===== config.mk =====
export PLATFORM = asap7
export DESIGN_NAME = byte_striping
export DESIGN_NICKNAME = d
export VERILOG_FILES = /design/src/rtl/byte_striping.sv
export SDC_FILE = /design/constraint.sdc
export NUM_CORES = 1
export LEC_CHECK = 0
export BUFFER_PORTS_ARGS = -buffer_cell BUFx2_ASAP7_75t_R
export CORE_UTILIZATION = 61
export CORNER = BC
export CTS_CLUSTER_SIZE = 30
export DETAILED_ROUTE_END_ITERATION = 16
export PLACE_DENSITY = 0.91
export SLEW_MARGIN = 20
export SYNTH_ARGS = -nofsm -noshare
export SYNTH_HDL_FRONTEND = slang
export SYNTH_SLANG_ARGS = --single-unit

===== constraint.sdc =====
# times in ps, capacitances in fF
create_clock -name clk -period 485 [get_ports clk]
set_clock_uncertainty 10 [all_clocks]
set_input_delay 48.5 -clock clk [delete_from_list [all_inputs] [get_ports clk]]
set_output_delay 48.5 -clock clk [all_outputs]
set_load 1 [all_outputs]

===== src/rtl/byte_striping.sv =====
// Byte striper: deals a serial symbol stream round-robin across LANES lanes and
// presents each completed (or flush-padded) lane word with a one-cycle strobe.
module byte_striping #(
    parameter int         LANES    = 4,
    parameter logic [7:0] IDLE_SYM = 8'h00,
    parameter int         PTR_W    = 2
) (
    input  logic                 clk,
    input  logic                 rst,
    input  logic                 enb,
    input  logic [7:0]           tx_in,
    input  logic                 tx_valid_in,
    input  logic                 flush,
    output logic [8*LANES-1:0]   lane_data,
    output logic [LANES-1:0]     lane_ctl,
    output logic                 lane_strobe,
    output logic [PTR_W-1:0]     lane_ptr,
    output logic [7:0]           pad_count
);

    typedef enum logic {
        S_EMPTY = 1'b0,
        S_FILL  = 1'b1
    } state_t;

    state_t               r_state;
    state_t               w_state_next;
    logic [PTR_W-1:0]     r_ptr;
    logic [PTR_W-1:0]     w_ptr_next;
    logic [8*LANES-1:0]   r_lane_data;
    logic [LANES-1:0]     r_lane_ctl;
    logic                 r_strobe;
    logic [7:0]           r_pad_count;

    logic                 w_last;
    logic                 w_full_emit;
    logic                 w_pad_emit;
    logic                 w_emit;
    logic [8*LANES-1:0]   w_word_data;
    logic [LANES-1:0]     w_word_ctl;

    // A full word takes priority over flush: if the incoming byte completes the
    // word it is a normal emit and does not count as padded.
    always_comb begin
        w_last       = (r_ptr == PTR_W'(LANES - 1));
        w_full_emit  = enb && w_last;
        w_pad_emit   = flush && !w_full_emit && (enb || (r_state == S_FILL));
        w_emit       = w_full_emit || w_pad_emit;
        w_ptr_next   = r_ptr;
        if (w_emit) begin
            w_ptr_next = '0;
        end else if (enb) begin
            w_ptr_next = r_ptr + PTR_W'(1);
        end
        w_state_next = (w_ptr_next == '0) ? S_EMPTY : S_FILL;
    end

    always_ff @(posedge clk) begin
        if (rst) begin
            r_state <= S_EMPTY;
            r_ptr   <= '0;
        end else begin
            r_state <= w_state_next;
            r_ptr   <= w_ptr_next;
        end
    end

    // Per-lane staging slot and word assembly: lanes below the pointer come from
    // staging, the pointer lane takes the live byte, lanes above it are padded.
    generate
        for (genvar gi = 0; gi < LANES; gi++) begin : g_lane
            logic [7:0] r_slot_data;
            logic       r_slot_ctl;
            logic       w_below;
            logic       w_here;

            assign w_below = (PTR_W'(gi) < r_ptr);
            assign w_here  = (PTR_W'(gi) == r_ptr) && enb;

            always_ff @(posedge clk) begin
                if (rst) begin
                    r_slot_data <= 8'h00;
                    r_slot_ctl  <= 1'b0;
                end else if (w_here && !w_emit) begin
                    r_slot_data <= tx_in;
                    r_slot_ctl  <= ~tx_valid_in;
                end
            end

            assign w_word_data[8*gi +: 8] = w_below ? r_slot_data :
                                            w_here  ? tx_in       : IDLE_SYM;
            assign w_word_ctl[gi]         = w_below ? r_slot_ctl  :
                                            w_here  ? ~tx_valid_in : 1'b0;
        end
    endgenerate

    always_ff @(posedge clk) begin
        if (rst) begin
            r_lane_data <= '0;
            r_lane_ctl  <= '0;
            r_strobe    <= 1'b0;
            r_pad_count <= 8'h00;
        end else begin
            r_strobe <= w_emit;
            if (w_emit) begin
                r_lane_data <= w_word_data;
                r_lane_ctl  <= w_word_ctl;
            end
            if (w_pad_emit && (r_pad_count != 8'hFF)) begin
                r_pad_count <= r_pad_count + 8'h01;
            end
        end
    end

    assign lane_data   = r_lane_data;
    assign lane_ctl    = r_lane_ctl;
    assign lane_strobe = r_strobe;
    assign lane_ptr    = r_ptr;
    assign pad_count   = r_pad_count;

endmodule


Word level (Yosys, flattened, before mapping) --
Cells that the tools add are included. W data, S select, Z words.
Storage, ports and cells: flip-flop bits (word level) 75, input bits 13, logic and storage cells 57
Cells by class: $add $sub $neg 2, order comparisons 3, equal/unequal tests 5, muxes and demuxes 17, bitwise logic cells 1, reductions and logical operators 17
Operators by type and width (number):
- $mux W8 | 7
- $logic_and A1 B1 Y1 | 11
- $add A8 B1 Y8 const B | 1
- $mux W1 | 8
- $ne A8 B8 Y1 const B | 1
- $eq A2 B2 Y1 const A | 2
- $logic_not A2 Y1 | 2
- $lt A1 B2 Y1 const A | 2
- $mux W2 | 2
- $add A2 B1 Y2 const B | 1
- $eq A1 B2 Y1 const A | 1
- $eq A2 B2 Y1 const B | 1
- $logic_not A1 Y1 | 2
- $logic_or A1 B1 Y1 | 2
- $lt A2 B2 Y1 const A | 1
- $not A1 Y1 | 1

Longest topological paths before layout --
Gate-level depths: netlist (run 1).
word-level depth 9, mapped depth 7, depth with buffers taken out 4

Worst setup path before layout (run 1) --
No wires, ideal clock.
path kind input -> register, start in enb, end reg r_lane_data[16] (netlist: lane_data[16]), data arrival time 154.5 ps, data required time 461.3 ps, slack 306.8 ps, stages 6, buffers on the path 3, cell sequence BUFx3 OAI21x1 AO21x1 BUFx6f BUFx12f OAI22x1
On the way: cells in the longest elaborated chain, start to end 5, elaborated cells between the ends (all ways) 9
RTL lines:
- start: declaration | line 10 | input logic enb,
- $logic_and A1 B1 Y1 | line 46 | w_full_emit = enb && w_last;
- $logic_not A1 Y1 | line 47 | w_pad_emit = flush && !w_full_emit && (enb || (r_state == S_FILL));
- $logic_and A1 B1 Y1 (2 in series) | line 47
- $logic_or A1 B1 Y1 | line 48 | w_emit = w_full_emit || w_pad_emit;
- end signal: assignment | line 106 | r_lane_data <= w_word_data;
- end: declaration | line 30 | logic [8*LANES-1:0] r_lane_data;
Parallel ways exist; a longest one is shown, timed or not. A chain may end at the register's enable or synchronous reset.

Final worst setup path (run 1) --
start reg r_ptr[1] (netlist: lane_ptr[1]), end reg r_lane_data[19] (netlist: lane_data[19])
On the way: cells in the longest elaborated chain, start to end 6, elaborated cells between the ends (all ways) 11
RTL lines:
- start: declaration | line 28 | logic [PTR_W-1:0] r_ptr;
- start signal: assignment | line 64 | r_ptr <= w_ptr_next;
- $eq A2 B2 Y1 | line 45 | w_last = (r_ptr == PTR_W'(LANES - 1));
- $logic_and A1 B1 Y1 | line 46
- $logic_not A1 Y1 | line 47
- $logic_and A1 B1 Y1 (2 in series) | line 47
- $logic_or A1 B1 Y1 | line 48
Parallel ways exist; a longest one is shown, timed or not.

==> summary.txt, run 1 <==
Status
  • Outcome: finished clean

Final layout
  • Share of cells above drive strength 1: between 30% and 40%
  • Most common cell after layout, fill and taps aside: DFFHQNx1
  • N_diodes: 0
  • Area growth syn-to-layout: 10.5%
  • Finished Layout Cells: approximately 470
  • Commonest non-fill, non-tap cells in the layout: DFFHQNx1, BUFx2, INVx1
  • Nets: 410
  • # fillers: ~420
  • Multi-input logic area: between 20 and 25 sq um
  • Seq. cell area: 21.9 sq um

Drt
  • M3 routed WL: ~430 um
  • Drt wl/cell: between 1.5 and 2 um
  • M4 WL post-DR: 104 um
  • DRC Markers: 0
  • Vias per std cell: approximately 7.2
  • Vias: ~3.4k
  • WL final: 898 um
  • DR pass1 iterations: 4
  • DRT M2 WL: roughly 320 um
  • First DRT Iteration DRCs: between 90 and 100
  • Antenna-violating nets left: 0

Logic synthesis
  • Most used DFF post-synth: DFFHQNx1
  • Synth cell types: 33
  • Synth Instances: ~350
  • Synth async-reset ratio: 0%
  • Seq/Total Area, Yosys: between 40 and 50%
  • Mapped Area: about 50 sq um
  • Syn Area/Cell: 0.139 sq um
  • Register bit count reported by yosys: 75
  • Synth warn: 1
  • Net Count, Synth: approximately 370

Min path
  • Min-delay src: tx_in[4]
  • Hold Crit Class: input port to flop
  • WHS Path Cells: 2
  • Endpoint, Worst Hold: lane_data[28]$_SDFFE_PP0P_

Worst setup path
  • Worst-path maximum fanout: 20
  • Crit end category: flop
  • FF-to-FF End: lane_data[19]$_SDFFE_PP0P_
  • Critical path class: flop to flop
  • RR Startpoint: lane_ptr[1]$_SDFF_PP0_
  • R2R depth: 4
  • Req. time, crit path: 509 ps
  • Arrival time worst endpoint: roughly 330 ps
  • Setup slack, reg-to-reg: ~180 ps
  • Worst setup SP type: flop

Job
  • Max cap viols: 0

Place
  • Total placed cells including tap cells: around 450
  • RePlAce Congestion: 0.532
  • # port buffers: ~60
  • Dpl hpwl: 604 um

Power and ir drop
  • Clock power share: ~33%
  • Leakage Power: between 30 and 40 nW
  • NetSw: around 120 uW
  • PD cells: 8570 mW/mm^2
  • Switching Share: 25.4%
  • Power Total: roughly 470 uW
  • Sequential Power Share: between 50% and 60%
  • Combinational share of power: 12.9%
  • Internal power: 349 uW
  • Worst VDD drop: about 2.6 mV

Clocking
  • Post-CTS sizing: 0
  • Root Buffer: BUFx2
  • CTS tree: built
  • Htree depth: 3
  • Clk sinks: 75
  • Clock latency on the worst-skew pair: between 40 and 50 ps
  • Clk buf depth: 2
  • Post-CTS Repair Setup Buffers: 0
  • TritonCTS Buffers: 9
  • CTS Hold Buffers Added: 0
  • CTS clk-pin slew, worst paths: around 25 ps

Floorplanning
  • Die area: about 120 sq um
  • Core area: 79.9 sq um
  • Initial core utilization: 61.8%
  • Die height: between 10 and 15 um
  • Chip width: around 11 um
  • IO Pins: 60
  • Core Rows: 33

GRT
  • Vias in the first global route: about 3.1k
  • Global-route wire length before repair: ~1400 um
  • Grt peak-use layer: M2
  • GR M2 Demand/Resource: 20.1%
  • Largest net degree at the start of global routing: 43
  • GRT Residual Overflow: 0
  • GRT Util Overall: a little under a tenth
  • Routing usage on M3: 17.9%
  • M4 track demand over resource: about 3.2%

Timing
  • Setup TNS: 0 ps
  • Pins Over Slew Limit: 0
  • Final period util: 63.3%
  • Min Hold Slack: approximately 14 ps
  • Worst Tran Pin Value: approximately 200 ps
  • Hold Vio Cnt, Final: 0
  • Worst slew margin: roughly two fifths
  • RSZ-0062 raised after global routing: no
  • Finish-stage setup viols: 0
  • Max Clk Rate: approximately 3300 MHz
  • Min Tclk post-route: 307 ps
[power by group through the flow]
stage / registers [mW] / clock network [mW] / logic, mW
after floorplan: 0.259 / 0 / 0.0529
after global placement: 0.261 / 0 / 0.0593
after detailed placement: 0.261 / 0 / 0.0599
after CTS: 0.252 / 0.156 / 0.0602
after global routing: 0.253 / 0.162 / 0.0629
final: 0.252 / 0.155 / 0.0601
[worst max-delay path, stage by stage (launching register included)]
cell and delay (ps):
DFFHQNx1 77, NOR2x2 47, AND2x4 33, OR3x1 90
OAI22x1 27
[sequential cells by signal (all words and copies together) (netlist names)]
name / flops
g_lane.r_slot_ctl: 3
g_lane.r_slot_data: 24
lane_ctl: 4
lane_data: 32
lane_ptr: 2
lane_strobe: 1
pad_count: 8
r_state: 1
[kinds of logic after synthesis]
logic type	after synthesis	synth area share, %
XOR/XNOR	1	0.325
AO/OA/AOI/OAI	106	29.4
flip-flops	75	44.3
buffers and inverters	98	12.0
AND/OR/NAND/NOR	74	14.0
[Yosys cell counts (3+ instances only)]
library cell / instances / area [sq um]
NOR2x1: 4 / 0.350
OR3x1: 7 / 0.612
AOI211x1: 9 / 1.57
NAND2x1: 36 / 3.15
AND5x1: 3 / 0.350
OA222x2: 9 / 1.57
AOI22x1: 9 / 1.31
AND3x1: 10 / 0.875
INVx1: 69 / 3.02
AO21x1: 3 / 0.262
OA211x2: 29 / 3.38
BUFx3: 8 / 0.700
BUFx2: 11 / 0.802
DFFHQNx1: 75 / 21.9
OA21x2: 14 / 1.43
OR4x1: 6 / 0.612
OAI22x1: 18 / 2.62
AO32x1: 7 / 0.816
BUFx6f: 5 / 0.729
AOI221x1: 3 / 0.612
AO31x2: 3 / 0.700
[stage by stage]
step / cell area (sq um) / worst slack (ps) / util (%)
after floorplan: 49.4 / 307 / -
after global placement: 52.9 / 194 / 66.2
after detailed placement: 52.9 / 191 / 66.2
after CTS: 54.6 / 185 / 68.3
after global routing: 54.6 / 174 / 68.3
final: 54.6 / 178 / 68.3
[layer usage]
layer | vias up | part of all wire (%)
M7 | - | 0
M6 | 0 | 0
M5 | 0 | 4.8
M4 | 49 | 12
M3 | 236 | 48
M2 | 1787 | 35
M1 | 1315 | -
[cell type report]
cell class	instances	area share [%]
Tap cell	66	3.53
Clock buffer	16	3.10
Sequential cell	75	40.1
Timing Repair Buffer	59	7.88
Multi-Input combinational cell	181	39.6
Inverter	71	5.83
[worst max path at each step]
stage | startpoint | to
final | lane_ptr[1]$_SDFF_PP0_ | lane_data[19]$_SDFFE_PP0P_
after detailed placement | lane_ptr[1]$_SDFF_PP0_ | lane_data[7]$_SDFFE_PP0P_
after global placement | lane_ptr[1]$_SDFF_PP0_ | r_state$_SDFF_PP0_
after global routing | lane_ptr[1]$_SDFF_PP0_ | lane_data[19]$_SDFFE_PP0P_
after floorplan | enb | lane_data[16]$_SDFFE_PP0P_
after CTS | lane_ptr[1]$_SDFF_PP0_ | lane_data[7]$_SDFFE_PP0P_
No activity file was read; power rests on OpenSTA's default activity.
==> run 2: changes to the inputs <==
- CORE_UTILIZATION: 61 -> 51
- PLACE_DENSITY: 0.91 -> 0.82
- clock period: 485 -> 270 ps (I/O delays scaled with it)
==> run 2 against run 1 <==
  * Critical path type unchanged
  * Die area is 16% higher
  * Combinational power grew 91%
  * Sequential share of layout area down 0.89 points
==> summary.txt, run 2 (synthesized netlist as in run 1, its figures left out) <==
Timing
  • Min Tclk post-route: roughly 220 ps
  • Max Clk Rate: 4510 MHz
  • Finish-stage setup viols: 0
  • Min Hold Slack: around 3.4 ps
  • Worst slew margin: between 60 and 70%
  • Final period util: between 80% and 90%
  • Setup TNS: 0 ps
  • Worst Tran Pin Value: about 110 ps
  • RSZ-0062 raised after global routing: no
  • Hold Vio Cnt, Final: 0
  • Pins Over Slew Limit: 0
  • Setup ws final: between 40 and 50 ps

Power and ir drop
  • Worst VDD drop: about 4.4 mV
  • PD cells: 14500 mW/mm^2
  • Leakage Power: between 30 and 40 nW
  • Power Total: between 800 and 900 uW

Place
  • # port buffers: 59
  • Total placed cells including tap cells: approximately 460
  • Dpl hpwl: about 630 um
  • Setup Slack @ Placement: 56.1 ps
  • RePlAce Congestion: approximately 0.53

Drt
  • Drt wl/cell: between 1.5 and 2 um
  • Antenna-violating nets left: 0
  • DRC Markers: 0
  • First DRT Iteration DRCs: roughly 130
  • DR pass1 iterations: 4
  • Vias: between 3k and 4k
  • WL final: between 900 and 1000 um
  • Vias per std cell: 7.02

Floorplanning
  • Core Rows: 36
  • Die area: between 100 and 150 sq um
  • Die height: about 12 um
  • Chip width: between 10 and 15 um
  • IO Pins: 60
  • Core area: about 95 sq um
  • Initial core utilization: between 50% and 60%

GRT
  • Vias in the first global route: 3174
  • Global-route wire length before repair: around 1500 um
  • Largest net degree at the start of global routing: 23
  • GRT Util Overall: approximately 8.2%
  • GRT Residual Overflow: 0

Final layout
  • Commonest non-fill, non-tap cells in the layout: BUFx2, DFFHQNx1, INVx1
  • Area growth syn-to-layout: 13.0%
  • Nets: between 400 and 500
  • # fillers: a little under 500
  • Share of cells above drive strength 1: between 30% and 40%
  • N_diodes: 0
  • Finished Layout Cells: 490
  • Most common cell after layout, fill and taps aside: BUFx2
  • Max FFs per register: 32

Min path
  • Hold Crit Class: input port to flop

Worst setup path
  • Worst setup SP type: flop
  • Max incr delay on CP: 69 ps
  • Worst path cell trace: NOR2x2 -> AND2x4 -> OR3x1 -> BUFx3 -> OAI22x1
  • Arrival time worst endpoint: 246 ps
  • Slowest cell on the critical path: DFFHQNx1
  • Req. time, crit path: ~290 ps
  • Worst-path maximum fanout: 20
  • Crit end category: flop
  • Critical path class: flop to flop

Clocking
  • Root Buffer: BUFx2
  • Clock latency on the worst-skew pair: roughly 46 ps
  • Post-CTS Repair Setup Buffers: 0
  • TritonCTS Buffers: 9
  • Clk sinks: 75
  • Htree depth: 3
  • CTS clk-pin slew, worst paths: between 20 and 30 ps
  • CTS tree: built
  • Clk buf depth: 2

Job
  • Max cap viols: 0

Status
  • Outcome: finished clean
[run 2: cell count changes in the layout (fill, tap and decap cells not counted)]
cell / delta
BUFx3: +5
BUFx4f: +2
BUFx24: -1
INVx3: +2
BUFx6f: +1
INVx5: +1
BUFx2: +6
[run 2: worst max-delay path: cells and delay by family (launching register included)]
family / cells / cell delay, ps
AOI/OAI and AO/OA: 1 / 17
buffers and inverters: 1 / 34
DFF: 1 / 69
and+or+nand+nor: 3 / 71
[run 2: timing repair]
action                    CTS  global route
hold endpoints to repair   40             0
gates resized for setup     0             0
hold buffers               11             0
[run 2: worst paths after layout]
kind | end | slack (ps) | cells after the start | from
hold reg to reg | lane_data[3]$_SDFFE_PP0P_ | 26 | 1 | lane_data[3]$_SDFFE_PP0P_
hold / removal | lane_data[28]$_SDFFE_PP0P_ | 3 | 3 | tx_in[4]
setup reg to reg | lane_data[2]$_SDFFE_PP0P_ | 48 | 5 | lane_ptr[0]$_SDFF_PP0_
setup / recovery | lane_data[2]$_SDFFE_PP0P_ | 48 | 5 | lane_ptr[0]$_SDFF_PP0_
[run 2: layer usage]
metal	wire length, um	global-route usage, %	vias up
M1	-	-	1348
M2	348	18.7	1837
M3	436	15.9	203
M4	86	2.12	50
M5	53	3.64	0
M6	0	0	0
M7	0	0	-
[run 2: report_power, final]
| part | total, mW | switching (mW) | internal (mW) |
|---|---|---|---|
| Combinational | 0.115 | 0.0644 | 0.0507 |
| Clock | 0.244 | 0.150 | 0.0945 |
| Sequential | 0.452 | 0.0128 | 0.439 |
[run 2: final cells by class]
class / count / area, sq um / area share, %
multi-input cells: 181 / 21.6 / 38.7
clock inverters: 3 / 0.248 / 0.444
repair buffers: 76 / 5.69 / 10.2
inverters: 71 / 3.18 / 5.70
well taps: 72 / 2.10 / 3.76
clock buffers: 12 / 1.12 / 2.01
flip-flops and latches: 75 / 21.9 / 39.2
[run 2: stage by stage]
step	instance area, sq um	utilization, %
2_1_floorplan	49.4	-
5_1_grt	55.8	58.7
6_report	55.8	58.7
3_5_place_dp	53.6	56.4
3_3_place_gp	53.6	56.4
4_1_cts	55.8	58.7
==> run 3: changes to the inputs <==
- CORE_UTILIZATION: 51 -> 57
- PLACE_DENSITY: 0.82 -> 0.86
- clock period: 270 -> 225 ps (I/O delays scaled with it)
==> run 3 against run 2 <==
  * Utilization grew 8.4 points
  * Global-route usage grew 1.2 points
  * Setup slack lost 21 ps
  * Hold slack lost 0.44 ps
  * Routed wire length grew 0.76%
==> summary.txt, run 3 (synthesized netlist as in run 1, its figures left out) <==
Final layout
  • N_diodes: 0
  • Finished Layout Cells: roughly 500
  • Max FFs per register: 32
  • Most common cell after layout, fill and taps aside: BUFx2
  • Nets: 443
  • Share of cells above drive strength 1: about two fifths
  • Commonest non-fill, non-tap cells in the layout: BUFx2, DFFHQNx1, INVx1
  • Area growth syn-to-layout: 15.2%
  • # fillers: between 400 and 500

Worst setup path
  • Critical path class: flop to flop
  • Max incr delay on CP: 53 ps
  • Worst path cell trace: BUFx3 -> INVx3 -> AND3x1 -> AOI22x1 -> OAI22x1
  • Req. time, crit path: between 200 and 300 ps
  • Top delay family on crit path: simple AND/OR/NAND/NOR gates
  • Worst setup SP type: flop
  • Slowest cell on the critical path: AND3x1
  • Arrival time worst endpoint: around 220 ps
  • Crit end category: flop
  • Worst-path maximum fanout: 14
  • CP Buf/Inv Count: 2

Place
  • Setup Slack @ Placement: around 37 ps
  • RePlAce Congestion: roughly 0.53
  • Dpl hpwl: between 600 and 700 um
  • Total placed cells including tap cells: between 400 and 500
  • # port buffers: a little under 60

Power and ir drop
  • PD cells: around 17000 mW/mm^2
  • Power Total: 980 uW
  • Worst VDD drop: 5.47 mV
  • Leakage Power: ~33 nW

Drt
  • DRC Markers: 0
  • Antenna-violating nets left: 0
  • M4 WL post-DR: between 100 and 150 um
  • First DRT Iteration DRCs: 44
  • Vias: roughly 3.6k
  • WL final: between 900 and 1000 um
  • M3 routed WL: 447 um
  • Drt wl/cell: 1.85 um
  • Vias per std cell: between 7 and 8
  • DR pass1 iterations: 4
  • DRT M2 WL: about 320 um

Floorplanning
  • Chip width: between 10 and 15 um
  • Die height: approximately 11 um
  • Core Rows: 34
  • Die area: roughly 130 sq um
  • Initial core utilization: 58.2%
  • Core area: roughly 85 sq um
  • IO Pins: 60

Clocking
  • TritonCTS Buffers: 9
  • Htree depth: 3
  • CTS Hold Buffers Added: 21
  • Clk sinks: between 70 and 80
  • CTS tree: built
  • CTS clk-pin slew, worst paths: about 27 ps
  • Root Buffer: BUFx2
  • Clk buf depth: 2
  • Post-CTS sizing: 0
  • Post-CTS Repair Setup Buffers: 0
  • Clock latency on the worst-skew pair: ~47 ps

Timing
  • Worst slew margin: between 70% and 80%
  • Min Tclk post-route: between 150 and 200 ps
  • Hold Vio Cnt, Final: 0
  • Finish-stage setup viols: 0
  • Setup ws final: between 20 and 30 ps
  • Pins Over Slew Limit: 0
  • Min Hold Slack: roughly 3.0 ps
  • Worst Tran Pin Value: between 80 and 90 ps
  • Setup TNS: 0 ps
  • RSZ-0062 raised after global routing: no
  • Final period util: ~88%
  • Max Clk Rate: 5070 MHz

GRT
  • Largest net degree at the start of global routing: 37
  • Global-route wire length before repair: 1520 um
  • Vias in the first global route: between 3k and 4k
  • GRT Util Overall: 9.39%
  • GRT Residual Overflow: 0

Status
  • Outcome: finished clean

Min path
  • Hold Crit Class: input port to flop

Job
  • Max cap viols: 0
==> run 3: changes by cell type in the layout (fill, tap and decap cells not counted), sizes merged <==
cell	before	now
BUF	88	105
==> run 3: worst min-delay path: stages <==
cell	delay, ps
BUFx2	10
BUFx2	27
AOI211x1	11
==> run 3: final timing paths <==
kind                             from                          to  slack [ps]  depth (start not counted)
min reg2reg  lane_ctl[0]$_SDFFE_PP0P_    lane_ctl[0]$_SDFFE_PP0P_          26                          1
max            lane_ptr[1]$_SDFF_PP0_  lane_data[19]$_SDFFE_PP0P_          28                          5
min                               rst   lane_data[9]$_SDFFE_PP0P_           3                          3
max reg2reg    lane_ptr[1]$_SDFF_PP0_  lane_data[19]$_SDFFE_PP0P_          28                          5
==> run 3: cell type report <==
type	instances	area, sq um	area share [%]
well taps	68	1.98	3.49
multi-input cells	181	21.6	38.0
repair buffers	92	6.85	12.0
flip-flops and latches	75	21.9	38.5
clock buffers	13	1.15	2.03
clock inverters	3	0.248	0.436
inverters	71	3.18	5.59
==> run 3: metrics by stage <==
stage               utilization [%]  cell area, sq um
floorplan                         -              49.4
global placement               63.5              53.8
detailed placement             63.5              53.8
CTS                            66.9              56.7
global route                   67.1              56.9
finish                         67.1              56.9
==> run 3: power breakdown <==
group | leakage [nW] | switching, mW | internal [mW]
clock network | 0.973 | 0.181 | 0.114
logic | 20.1 | 0.0800 | 0.0649
registers | 12.3 | 0.0137 | 0.527
total | 33.3 | 0.275 | 0.706
==> run 3: metal layers <==
layer | part of all wire (%) | global-route usage [%] | vias up
M4 | 12 | 3.24 | 55
M1 | - | - | 1381
M2 | 34 | 20.5 | 1864
M3 | 48 | 18.4 | 264
M5 | 5.8 | 4.10 | 0
M7 | 0 | 0 | -
M6 | 0 | 0 | 0
